### src/rtl/audio_mix_pkg.sv
// audio_mix_pkg: definitions shared by the audio mixer and its source watchdogs.
//   mix_state_e    - the mixing sequence, one state per AMCLK_i cycle
//   GAIN_FRAC_BITS - number of fractional bits in a gain word
//   GAIN_UNITY     - gain code that passes a sample through unchanged
package audio_mix_pkg;

  localparam int GAIN_FRAC_BITS = 7;
  localparam int GAIN_UNITY     = 128;

  // The sequence starts once per output tick. It runs one state per cycle:
  // take a snapshot, do two multiply-accumulates and a saturate for each
  // channel, then publish the result.
  typedef enum logic [3:0] {
    IDLE,
    SNAP,
    L0,
    L1,
    SATL,
    R0,
    R1,
    SATR,
    DONE
  } mix_state_e;

endpackage

### src/rtl/audio_src_watchdog.sv
// audio_src_watchdog: liveness tracker for one audio source.
//   AMCLK_i - audio master clock
//   reset   - synchronous, active-high
//   valid   - the source delivered a sample this cycle
//   tick    - an output-rate tick occurred this cycle
//   active  - registered flag: fewer than TIMEOUT_TICKS ticks since the last valid
// The counter saturates at TIMEOUT_TICKS, so a silent source stays inactive
// until its next valid. A valid wins over a tick in the same cycle.
module audio_src_watchdog #(
  parameter int TIMEOUT_TICKS = 4096
) (
  input  logic AMCLK_i,
  input  logic reset,
  input  logic valid,
  input  logic tick,
  output logic active
);

  localparam int                CNT_W = $clog2(TIMEOUT_TICKS + 1);
  localparam logic [CNT_W-1:0]  LIMIT = CNT_W'(TIMEOUT_TICKS);

  logic [CNT_W-1:0] count;

  // The active flag is registered next to the counter. src_active_o then
  // comes straight from a flop and rises the cycle after a valid.
  always_ff @(posedge AMCLK_i) begin
    if (reset) begin
      count  <= LIMIT;
      active <= 1'b0;
    end else if (valid) begin
      count  <= '0;
      active <= 1'b1;
    end else if (tick && (count != LIMIT)) begin
      count  <= count + CNT_W'(1);
      active <= (count != LIMIT - CNT_W'(1));
    end
  end

endmodule

### src/rtl/audio_mix_sched.sv
// audio_mix_sched: two-source stereo mixer with per-source gain, scheduled at
// the output rate AMCLK_i / MCLK_DIVIDER.
//   AMCLK_i                      - audio master clock, the only clock
//   reset                        - synchronous, active-high
//   srcN_left_i / srcN_right_i   - signed stereo sample of source N
//   srcN_valid_i                 - one-cycle strobe qualifying source N data
//   gain0_i / gain1_i            - unsigned gains, GAIN_FRAC_BITS fractional bits
//   APDATA_LEFT_o / RIGHT_o      - saturated mix, held between results
//   APDATA_VALID_o               - one-cycle strobe, 9 cycles after each tick
//   src_active_o                 - per-source liveness from the watchdogs
// The mixing datapath has one multiplier. It is time-shared across the
// IDLE..DONE sequence, which is shorter than the divider period.
module audio_mix_sched
  import audio_mix_pkg::*;
#(
  parameter int DATA_BITS     = 16,
  parameter int GAIN_BITS     = 8,
  parameter int MCLK_DIVIDER  = 16,
  parameter int TIMEOUT_TICKS = 4096
) (
  input  logic                        AMCLK_i,
  input  logic                        reset,
  input  logic signed [DATA_BITS-1:0] src0_left_i,
  input  logic signed [DATA_BITS-1:0] src0_right_i,
  input  logic                        src0_valid_i,
  input  logic signed [DATA_BITS-1:0] src1_left_i,
  input  logic signed [DATA_BITS-1:0] src1_right_i,
  input  logic                        src1_valid_i,
  input  logic        [GAIN_BITS-1:0] gain0_i,
  input  logic        [GAIN_BITS-1:0] gain1_i,
  output logic signed [DATA_BITS-1:0] APDATA_LEFT_o,
  output logic signed [DATA_BITS-1:0] APDATA_RIGHT_o,
  output logic                        APDATA_VALID_o,
  output logic                  [1:0] src_active_o
);

  // Two gained samples plus headroom. The bound is max|s| * max(g) * 2.
  localparam int ACC_W = DATA_BITS + GAIN_BITS + 2;
  localparam int DIV_W = $clog2(MCLK_DIVIDER);

  localparam logic signed [ACC_W-1:0] SAT_MAX =
    ACC_W'((64'sd1 <<< (DATA_BITS - 1)) - 64'sd1);
  localparam logic signed [ACC_W-1:0] SAT_MIN =
    ACC_W'(-(64'sd1 <<< (DATA_BITS - 1)));

  // Signed sample times unsigned gain. The gain is zero-extended first so it
  // can never be read as negative.
  function automatic logic signed [ACC_W-1:0] gain_mul(
    input logic signed [DATA_BITS-1:0] sample,
    input logic        [GAIN_BITS-1:0] gain
  );
    logic signed [ACC_W-1:0] s_ext;
    logic signed [ACC_W-1:0] g_ext;
    s_ext = ACC_W'(sample);
    g_ext = ACC_W'(gain);
    return s_ext * g_ext;
  endfunction

  // Drop the gain fraction with an arithmetic shift, which rounds toward
  // -inf. Then clamp to the sample range.
  function automatic logic signed [DATA_BITS-1:0] scale_sat(
    input logic signed [ACC_W-1:0] acc_in
  );
    logic signed [ACC_W-1:0] shifted;
    shifted = acc_in >>> GAIN_FRAC_BITS;
    if (shifted > SAT_MAX)      return DATA_BITS'(SAT_MAX);
    else if (shifted < SAT_MIN) return DATA_BITS'(SAT_MIN);
    else                        return DATA_BITS'(shifted);
  endfunction

  logic [DIV_W-1:0] div_cnt;
  logic             tick;

  logic signed [DATA_BITS-1:0] hold_l0, hold_r0, hold_l1, hold_r1;
  logic signed [DATA_BITS-1:0] snap_l0, snap_r0, snap_l1, snap_r1;
  logic        [GAIN_BITS-1:0] snap_g0, snap_g1;
  logic signed [ACC_W-1:0]     acc;
  logic signed [DATA_BITS-1:0] sat_l, sat_r;
  mix_state_e                  state;

  assign tick = (div_cnt == DIV_W'(MCLK_DIVIDER - 1));

  audio_src_watchdog #(.TIMEOUT_TICKS(TIMEOUT_TICKS)) u_wd0 (
    .AMCLK_i (AMCLK_i),
    .reset   (reset),
    .valid   (src0_valid_i),
    .tick    (tick),
    .active  (src_active_o[0])
  );

  audio_src_watchdog #(.TIMEOUT_TICKS(TIMEOUT_TICKS)) u_wd1 (
    .AMCLK_i (AMCLK_i),
    .reset   (reset),
    .valid   (src1_valid_i),
    .tick    (tick),
    .active  (src_active_o[1])
  );

  // NOTE: every register here uses non-blocking assignment. All of them then
  // read the values from before the edge, whatever order the statements are in.
  always_ff @(posedge AMCLK_i) begin
    if (reset) begin
      // NOTE: the data registers are reset as well as the control. A
      // sequence aborted by reset then can never publish stale samples.
      div_cnt        <= '0;
      state          <= IDLE;
      hold_l0        <= '0;
      hold_r0        <= '0;
      hold_l1        <= '0;
      hold_r1        <= '0;
      snap_l0        <= '0;
      snap_r0        <= '0;
      snap_l1        <= '0;
      snap_r1        <= '0;
      snap_g0        <= '0;
      snap_g1        <= '0;
      acc            <= '0;
      sat_l          <= '0;
      sat_r          <= '0;
      APDATA_LEFT_o  <= '0;
      APDATA_RIGHT_o <= '0;
      APDATA_VALID_o <= 1'b0;
    end else begin
      // A power-of-two divider wraps by natural overflow.
      div_cnt        <= div_cnt + DIV_W'(1);
      APDATA_VALID_o <= 1'b0;

      if (src0_valid_i) begin
        hold_l0 <= src0_left_i;
        hold_r0 <= src0_right_i;
      end
      if (src1_valid_i) begin
        hold_l1 <= src1_left_i;
        hold_r1 <= src1_right_i;
      end

      case (state)
        IDLE: if (tick) state <= SNAP;
        SNAP: begin
          // The snapshot reads the hold registers' old contents. A valid
          // arriving in this cycle therefore waits for the next tick.
          snap_l0 <= hold_l0;
          snap_r0 <= hold_r0;
          snap_l1 <= hold_l1;
          snap_r1 <= hold_r1;
          snap_g0 <= src_active_o[0] ? gain0_i : '0;
          snap_g1 <= src_active_o[1] ? gain1_i : '0;
          state   <= L0;
        end
        L0: begin
          acc   <= gain_mul(snap_l0, snap_g0);
          state <= L1;
        end
        L1: begin
          acc   <= acc + gain_mul(snap_l1, snap_g1);
          state <= SATL;
        end
        SATL: begin
          sat_l <= scale_sat(acc);
          state <= R0;
        end
        R0: begin
          acc   <= gain_mul(snap_r0, snap_g0);
          state <= R1;
        end
        R1: begin
          acc   <= acc + gain_mul(snap_r1, snap_g1);
          state <= SATR;
        end
        SATR: begin
          sat_r <= scale_sat(acc);
          state <= DONE;
        end
        DONE: begin
          APDATA_LEFT_o  <= sat_l;
          APDATA_RIGHT_o <= sat_r;
          APDATA_VALID_o <= 1'b1;
          state          <= IDLE;
        end
        default: state <= IDLE;
      endcase
    end
  end

endmodule

### config.mk
export PLATFORM = asap7
export DESIGN_NAME = audio_mix_sched
export DESIGN_NICKNAME = d
export VERILOG_FILES = /design/src/rtl/audio_mix_pkg.sv /design/src/rtl/audio_src_watchdog.sv /design/src/rtl/audio_mix_sched.sv
export SDC_FILE = /design/constraint.sdc
export NUM_CORES = 2
export LEC_CHECK = 0
export BUFFER_PORTS_ARGS = -buffer_cell BUFx4_ASAP7_75t_R
export CORE_UTILIZATION = 60
export CORNER = WC
export CTS_CLUSTER_DIAMETER = 5
export DETAILED_ROUTE_END_ITERATION = 10
export PLACE_DENSITY = 0.8
export SYNTH_ARGS = -nofsm -noshare
export SYNTH_HDL_FRONTEND = slang
export SYNTH_SLANG_ARGS = --single-unit
### constraint.sdc
# times in ps, capacitances in fF
create_clock -name AMCLK_i -period 1420 [get_ports AMCLK_i]
set_input_delay 0 -clock AMCLK_i [delete_from_list [all_inputs] [get_ports AMCLK_i]]
set_output_delay 0 -clock AMCLK_i [all_outputs]
set_load 10 [all_outputs]
# --- Yosys cells after proc, flatten, opt, wreduce, memory -nomap -nowiden ---
# Index checks and enable logic that the tools add are counted.
totals:
  reg_bits: 271
  inputBits: 84
  word_cells: 73
classes:
  n_addsub: 5
  mul: 4
  n_lt_le_gt_ge: 2
  n_eq_ne: 14
  muxes: 16
  n_reduce_logical: 8
ops:
  columns: ["op", "n"]
  rows:
  - ["$pmux W26 S4", 1]
  - ["$mul A16 B9 Y25", 4]
  - ["$add A26 B25 Y26", 2]
  - ["$mux W13", 4]
  - ["$mux W16", 2]
  - ["$pmux W4 S8", 1]
  - ["$add A13 B1 Y13 const B", 2]
  - ["$ne A13 B12 Y1 const B", 2]
  - ["$ne A13 B13 Y1 const B", 2]
  - ["$gt A19 B16 Y1 const B", 1]
  - ["$lt A19 B16 Y1 const B", 1]
  - ["$eq A4 B3 Y1 const B", 4]
  - ["$mux W8", 2]
  - ["$eq A4 B2 Y1 const B", 2]
  - ["$eq A4 B4 Y1 const B", 2]
  - ["$mux W1", 5]
  - ["$add A4 B1 Y4 const B", 1]
  - ["$eq A4 B1 Y1 const B", 1]
  - ["$logic_not A4 Y1", 1]
  - ["$mux W4", 1]
  - ["$reduce_bool A2 Y1", 2]
  - ["$reduce_bool A4 Y1", 1]
  - ["$reduce_or A2 Y1", 2]
  - ["$logic_and A1 B1 Y1", 2]
  - ["$ne A2 B1 Y1 const B", 1]

# --- Longest topological paths before layout ---
depth:
  word_depth: 4
  depth_mapped: 26
  mapped_depth_nobuf: 22

# --- Modules after synthesis ---
# From an unflattened synthesis, not the netlist that was laid out.
unflattened:
  hier_cells: 4168
  hier_area_um2: 471.605
modules_own_cells:
  columns: ["mod", "instances", "cells_each", "area_per_inst_um2", "seq_area_each_um2"]
  rows:
  - ["audio_mix_sched", 1, 4022, 451.980, 70.859]
  - ["audio_src_watchdog", 2, 73, 9.812, 4.082]

# --- Least setup slack after synthesis ---
# OpenSTA, ideal clock, no wires.
synth_timing:
  path_type: "register -> register"
  start: "register snap_g1[0]"
  end: "register acc[25]"
  setup_time_ps: 28.2
  arrival_time_ps: 1342.3
  required_ps: 1391.8
  path_slack_ps: 49.5
  stages_incl_launch_ff: 25
  n_path_buf: 3
  synth_period_minus_slack_ps: 1370.5
  path_cell_list: "DFFHQNx1 -> BUFx2 -> BUFx2 -> BUFx2 -> NOR2x1 -> FAx1 -> INVx1 -> FAx1 -> INVx1 -> FAx1 -> INVx1 -> FAx1 -> INVx1 -> FAx1 -> XOR2x2 -> AO32x1 -> AOI21x1 -> OA211x2 -> OA211x2 -> OR3x1 -> MAJx2 -> MAJx2 -> XNOR2x2 -> AO211x2 -> OA21x2"
synth_via:
  elab_chain_cells: 3
synth_lines:
  columns: ["item", "line_no", "rtl"]
  rows:
  - ["start: declaration", "audio_mix_sched.sv:76", "logic [GAIN_BITS-1:0] snap_g0, snap_g1;"]
  - ["start signal: assignment", "audio_mix_sched.sv:147", "snap_g1 <= src_active_o[1] ? gain1_i : '0;"]
  - ["$mul A16 B9 Y25", "audio_mix_sched.sv:56", "return s_ext * g_ext;"]
  - ["$add A26 B25 Y26 (on tied branches)", "audio_mix_sched.sv:167, audio_mix_sched.sv:155", null]
  - ["$pmux W26 S4 (*)", "audio_mix_sched.sv:137", "case (state)"]
  - ["end signal: assignment", "audio_mix_sched.sv:151", "acc <= gain_mul(snap_l0, snap_g0);"]
  - ["end signal: assignment", "audio_mix_sched.sv:163", "acc <= gain_mul(snap_r0, snap_g0);"]
  - ["end signal: assignment", "audio_mix_sched.sv:167", "acc <= acc + gain_mul(snap_r1, snap_g1);"]
  - ["end: declaration", "audio_mix_sched.sv:77", "logic signed [ACC_W-1:0] acc;"]
# Every way passes the cells marked *; elsewhere a longest branch is shown, timed or not.
# A chain may end at the register's enable or synchronous reset.

# --- Worst setup path in the final report ---
# Same ends and word-level chain as after synthesis.

==> results.tsv <==
metric	value	unit
cts_tree	done	
synth_cell_type_count	39	
yosysWarnings	1	
synth_xor_area_share	11.39	%
clock-sinks	271	
grt_pass1_wl	14930	um
port_buffers	118	
vias_per_cell	7.112	
hold_viol	0	
required	1533	ps
postCtsSetupRepairBufs	0	
grt_max_degree	92	
synth_comb_area_leader	simple AND/OR/NAND/NOR gates	
synth-seq-area-share	17.00	%
setup-tns-final	0	ps
final_cell_mix	INVx1 (824), NOR2x1 (511), FAx1 (404)	
fill_cells	3672	
yosys_most_used_dff	DFFHQNx1	
drtIter0Drc	731	
dieHeight	29.84	um
stdcell_count	4514	
cts_resized	0	
period_needed	1377	ps
vias	32110	
startpoint	snap_g1[0]$_SDFFE_PP0P_	
ir_drop	0.8015	mV
status	completed	
async_reset_ff_share	0	%
diodes	0	
total_power	0.0005190	W
wl	9189	um
first_pass_iters	5	
holdWs	5.817	ps
drive_gt1_share	37.41	%
mostFrequentLayoutCell	INVx1	
ys_seq_elements	271	
netlist_area	464.9	sq um
critPathCaptureType	flop	
power.density	1029	nW/um^2
floorplan.io_pins	119	
regArea	79.26	sq um
path_clk_slew	19	ps
period_share	96.99	%
start_kind	flop	
skew	24.47	ps
drc_errors	0	
cts_buffers	42	
cp_max_fo	16	
htree_levels	2	
place.gp.congestion	0.6141	
setup_viol	0	
dieArea	890.2	sq um
clock_latency	148	ps
drv_cap	0	
wl_per_cell	2.036	um
grtUsageTotal	12.56	%
crit_arrival	1491	ps
core	765.9	sq um
rsz0062_at_grt	no	
avgSynthCellArea	0.1128	sq um
relSlewSlack	10.58	%
start_util	60.70	%
nNetsFinal	4714	
ant_nets	0	
synth_compound_area_share	13.52	%
dp_cells	4118	
timing.rr.start	snap_g1[0]$_SDFFE_PP0P_	
fmax	726.1	MHz
holdCritPathClass	primary input to flop	
synthesis.nets	4609	
die_w	29.84	um
tightest_slew	286.1	ps
clk_path_buf_depth	3	
worstSetupPathType	flop to flop	
grt_pass1_vias	30720	
p_leak	7059	nW
hp-start	gain1_i[4]	
overflow	0	
cts-root-buf	BUFx8	
dp_hpwl	6901	um
synth_simple_gate_area_share	23.07	%
area_growth	8.471	%
utilization	65.84	%
synthAdderAreaFrac	20.14	%
netlist_instances	4121	
final_max_slew_viol_count	0	
rows	102	
multi_input_area	316.7	sq um
[kinds of logic after synthesis]
kind of cell    Yosys count
buf+inv                1280
simple gates           1209
compound gates          542
fa+ha+maj               489
xor+xnor                330
flops                   271
[final timing paths]
path / end / depth (start not counted) / slack, ps
max: acc[25]$_SDFFE_PP0P_ / 21 / 43
min: snap_g1[4]$_SDFFE_PP0P_ / 6 / 6
max reg2reg: acc[25]$_SDFFE_PP0P_ / 21 / 43
min reg2reg: acc[5]$_SDFFE_PP0P_ / 1 / 86
[metrics by stage]
stage               area, sq um  setup slack, ps
detailed placement        458.1            67.17
finish                    504.3            42.70
CTS                       504.3            55.63
global placement          458.1            70.33
global route              504.3           0.1759
floorplan                 464.9            49.52
[cells in the mapped netlist (69+ instances only)]
library cell | number | area, sq um
AND2x2 | 75 | 6.561
AND3x1 | 70 | 6.124
INVx1 | 827 | 36.17
FAx1 | 404 | 82.46
OR3x1 | 78 | 6.823
AO21x1 | 110 | 9.623
OR2x2 | 163 | 14.26
DFFHQNx1 | 271 | 79.02
NAND2x1 | 245 | 21.43
BUFx2 | 452 | 32.95
XNOR2x2 | 224 | 35.93
MAJx2 | 85 | 11.15
OA211x2 | 235 | 27.41
OA21x2 | 69 | 7.042
NOR2x1 | 511 | 44.70
XOR2x2 | 105 | 16.84
[critical path, stage by stage (launching register included)]
cell,delay [ps]
DFFHQNx2,149
BUFx6f,64
NOR2x1,30
FAx1,74
INVx1,31
FAx1,66
INVx1,30
FAx1,63
INVx1,30
FAx1,64
INVx1,34
FAx1,164
OA211x2,111
AO21x1,45
OR4x1,72
AO21x1,50
AO21x1,41
AND4x1,32
AO221x1,76
NAND2x1,32
AND4x1,47
OA21x2,33
[repair_timing]
| action | in CTS | in global routing |
|---|---|---|
| hold endpoints to repair | 117 | 0 |
| hold buffers | 320 | 0 |
| setup endpoints to repair | 0 | 1 |
[per-layer routing]
metal | part of all wire, % | routed length, um | GRT usage (%) | up-vias
M7 | 0 | 0 | 0 | -
M6 | 0 | 0 | 0 | 0
M5 | 2.2 | 202 | 1.974 | 0
M4 | 11 | 966 | 2.342 | 184
M3 | 53 | 4904 | 27.54 | 2026
M2 | 34 | 3115 | 28.92 | 18090
M1 | - | - | - | 11810
[flip-flops by register name, indices dropped and copies added (netlist names), 8 cells and up]
register	flops
snap_r1	16
u_wd0.count	13
hold_l1	16
snap_g1	8
snap_g0	8
snap_l0	16
APDATA_RIGHT_o	16
hold_l0	16
snap_l1	16
sat_l	16
sat_r	16
APDATA_LEFT_o	16
hold_r1	16
acc	26
hold_r0	16
u_wd1.count	13
snap_r0	16
[where the power goes]
part	total (W)	switching, W	internal (W)
clock network	0.000298	0.000119	0.000179
logic	0.0000354	0.0000112	0.0000182
registers	0.000185	0.00000254	0.000182
total	0.000519	0.000133	0.000379
[cell type report]
cell class | instances | area share [%]
Multi-Input combinational cell | 2570 | 62.80
Sequential cell | 271 | 15.72
Timing Repair Buffer | 514 | 8.280
Inverter | 827 | 7.193
Clock buffer | 46 | 2.706
Clock inverter | 30 | 1.827
Tap cell | 256 | 1.480
Power figures use the tool's default switching activity.
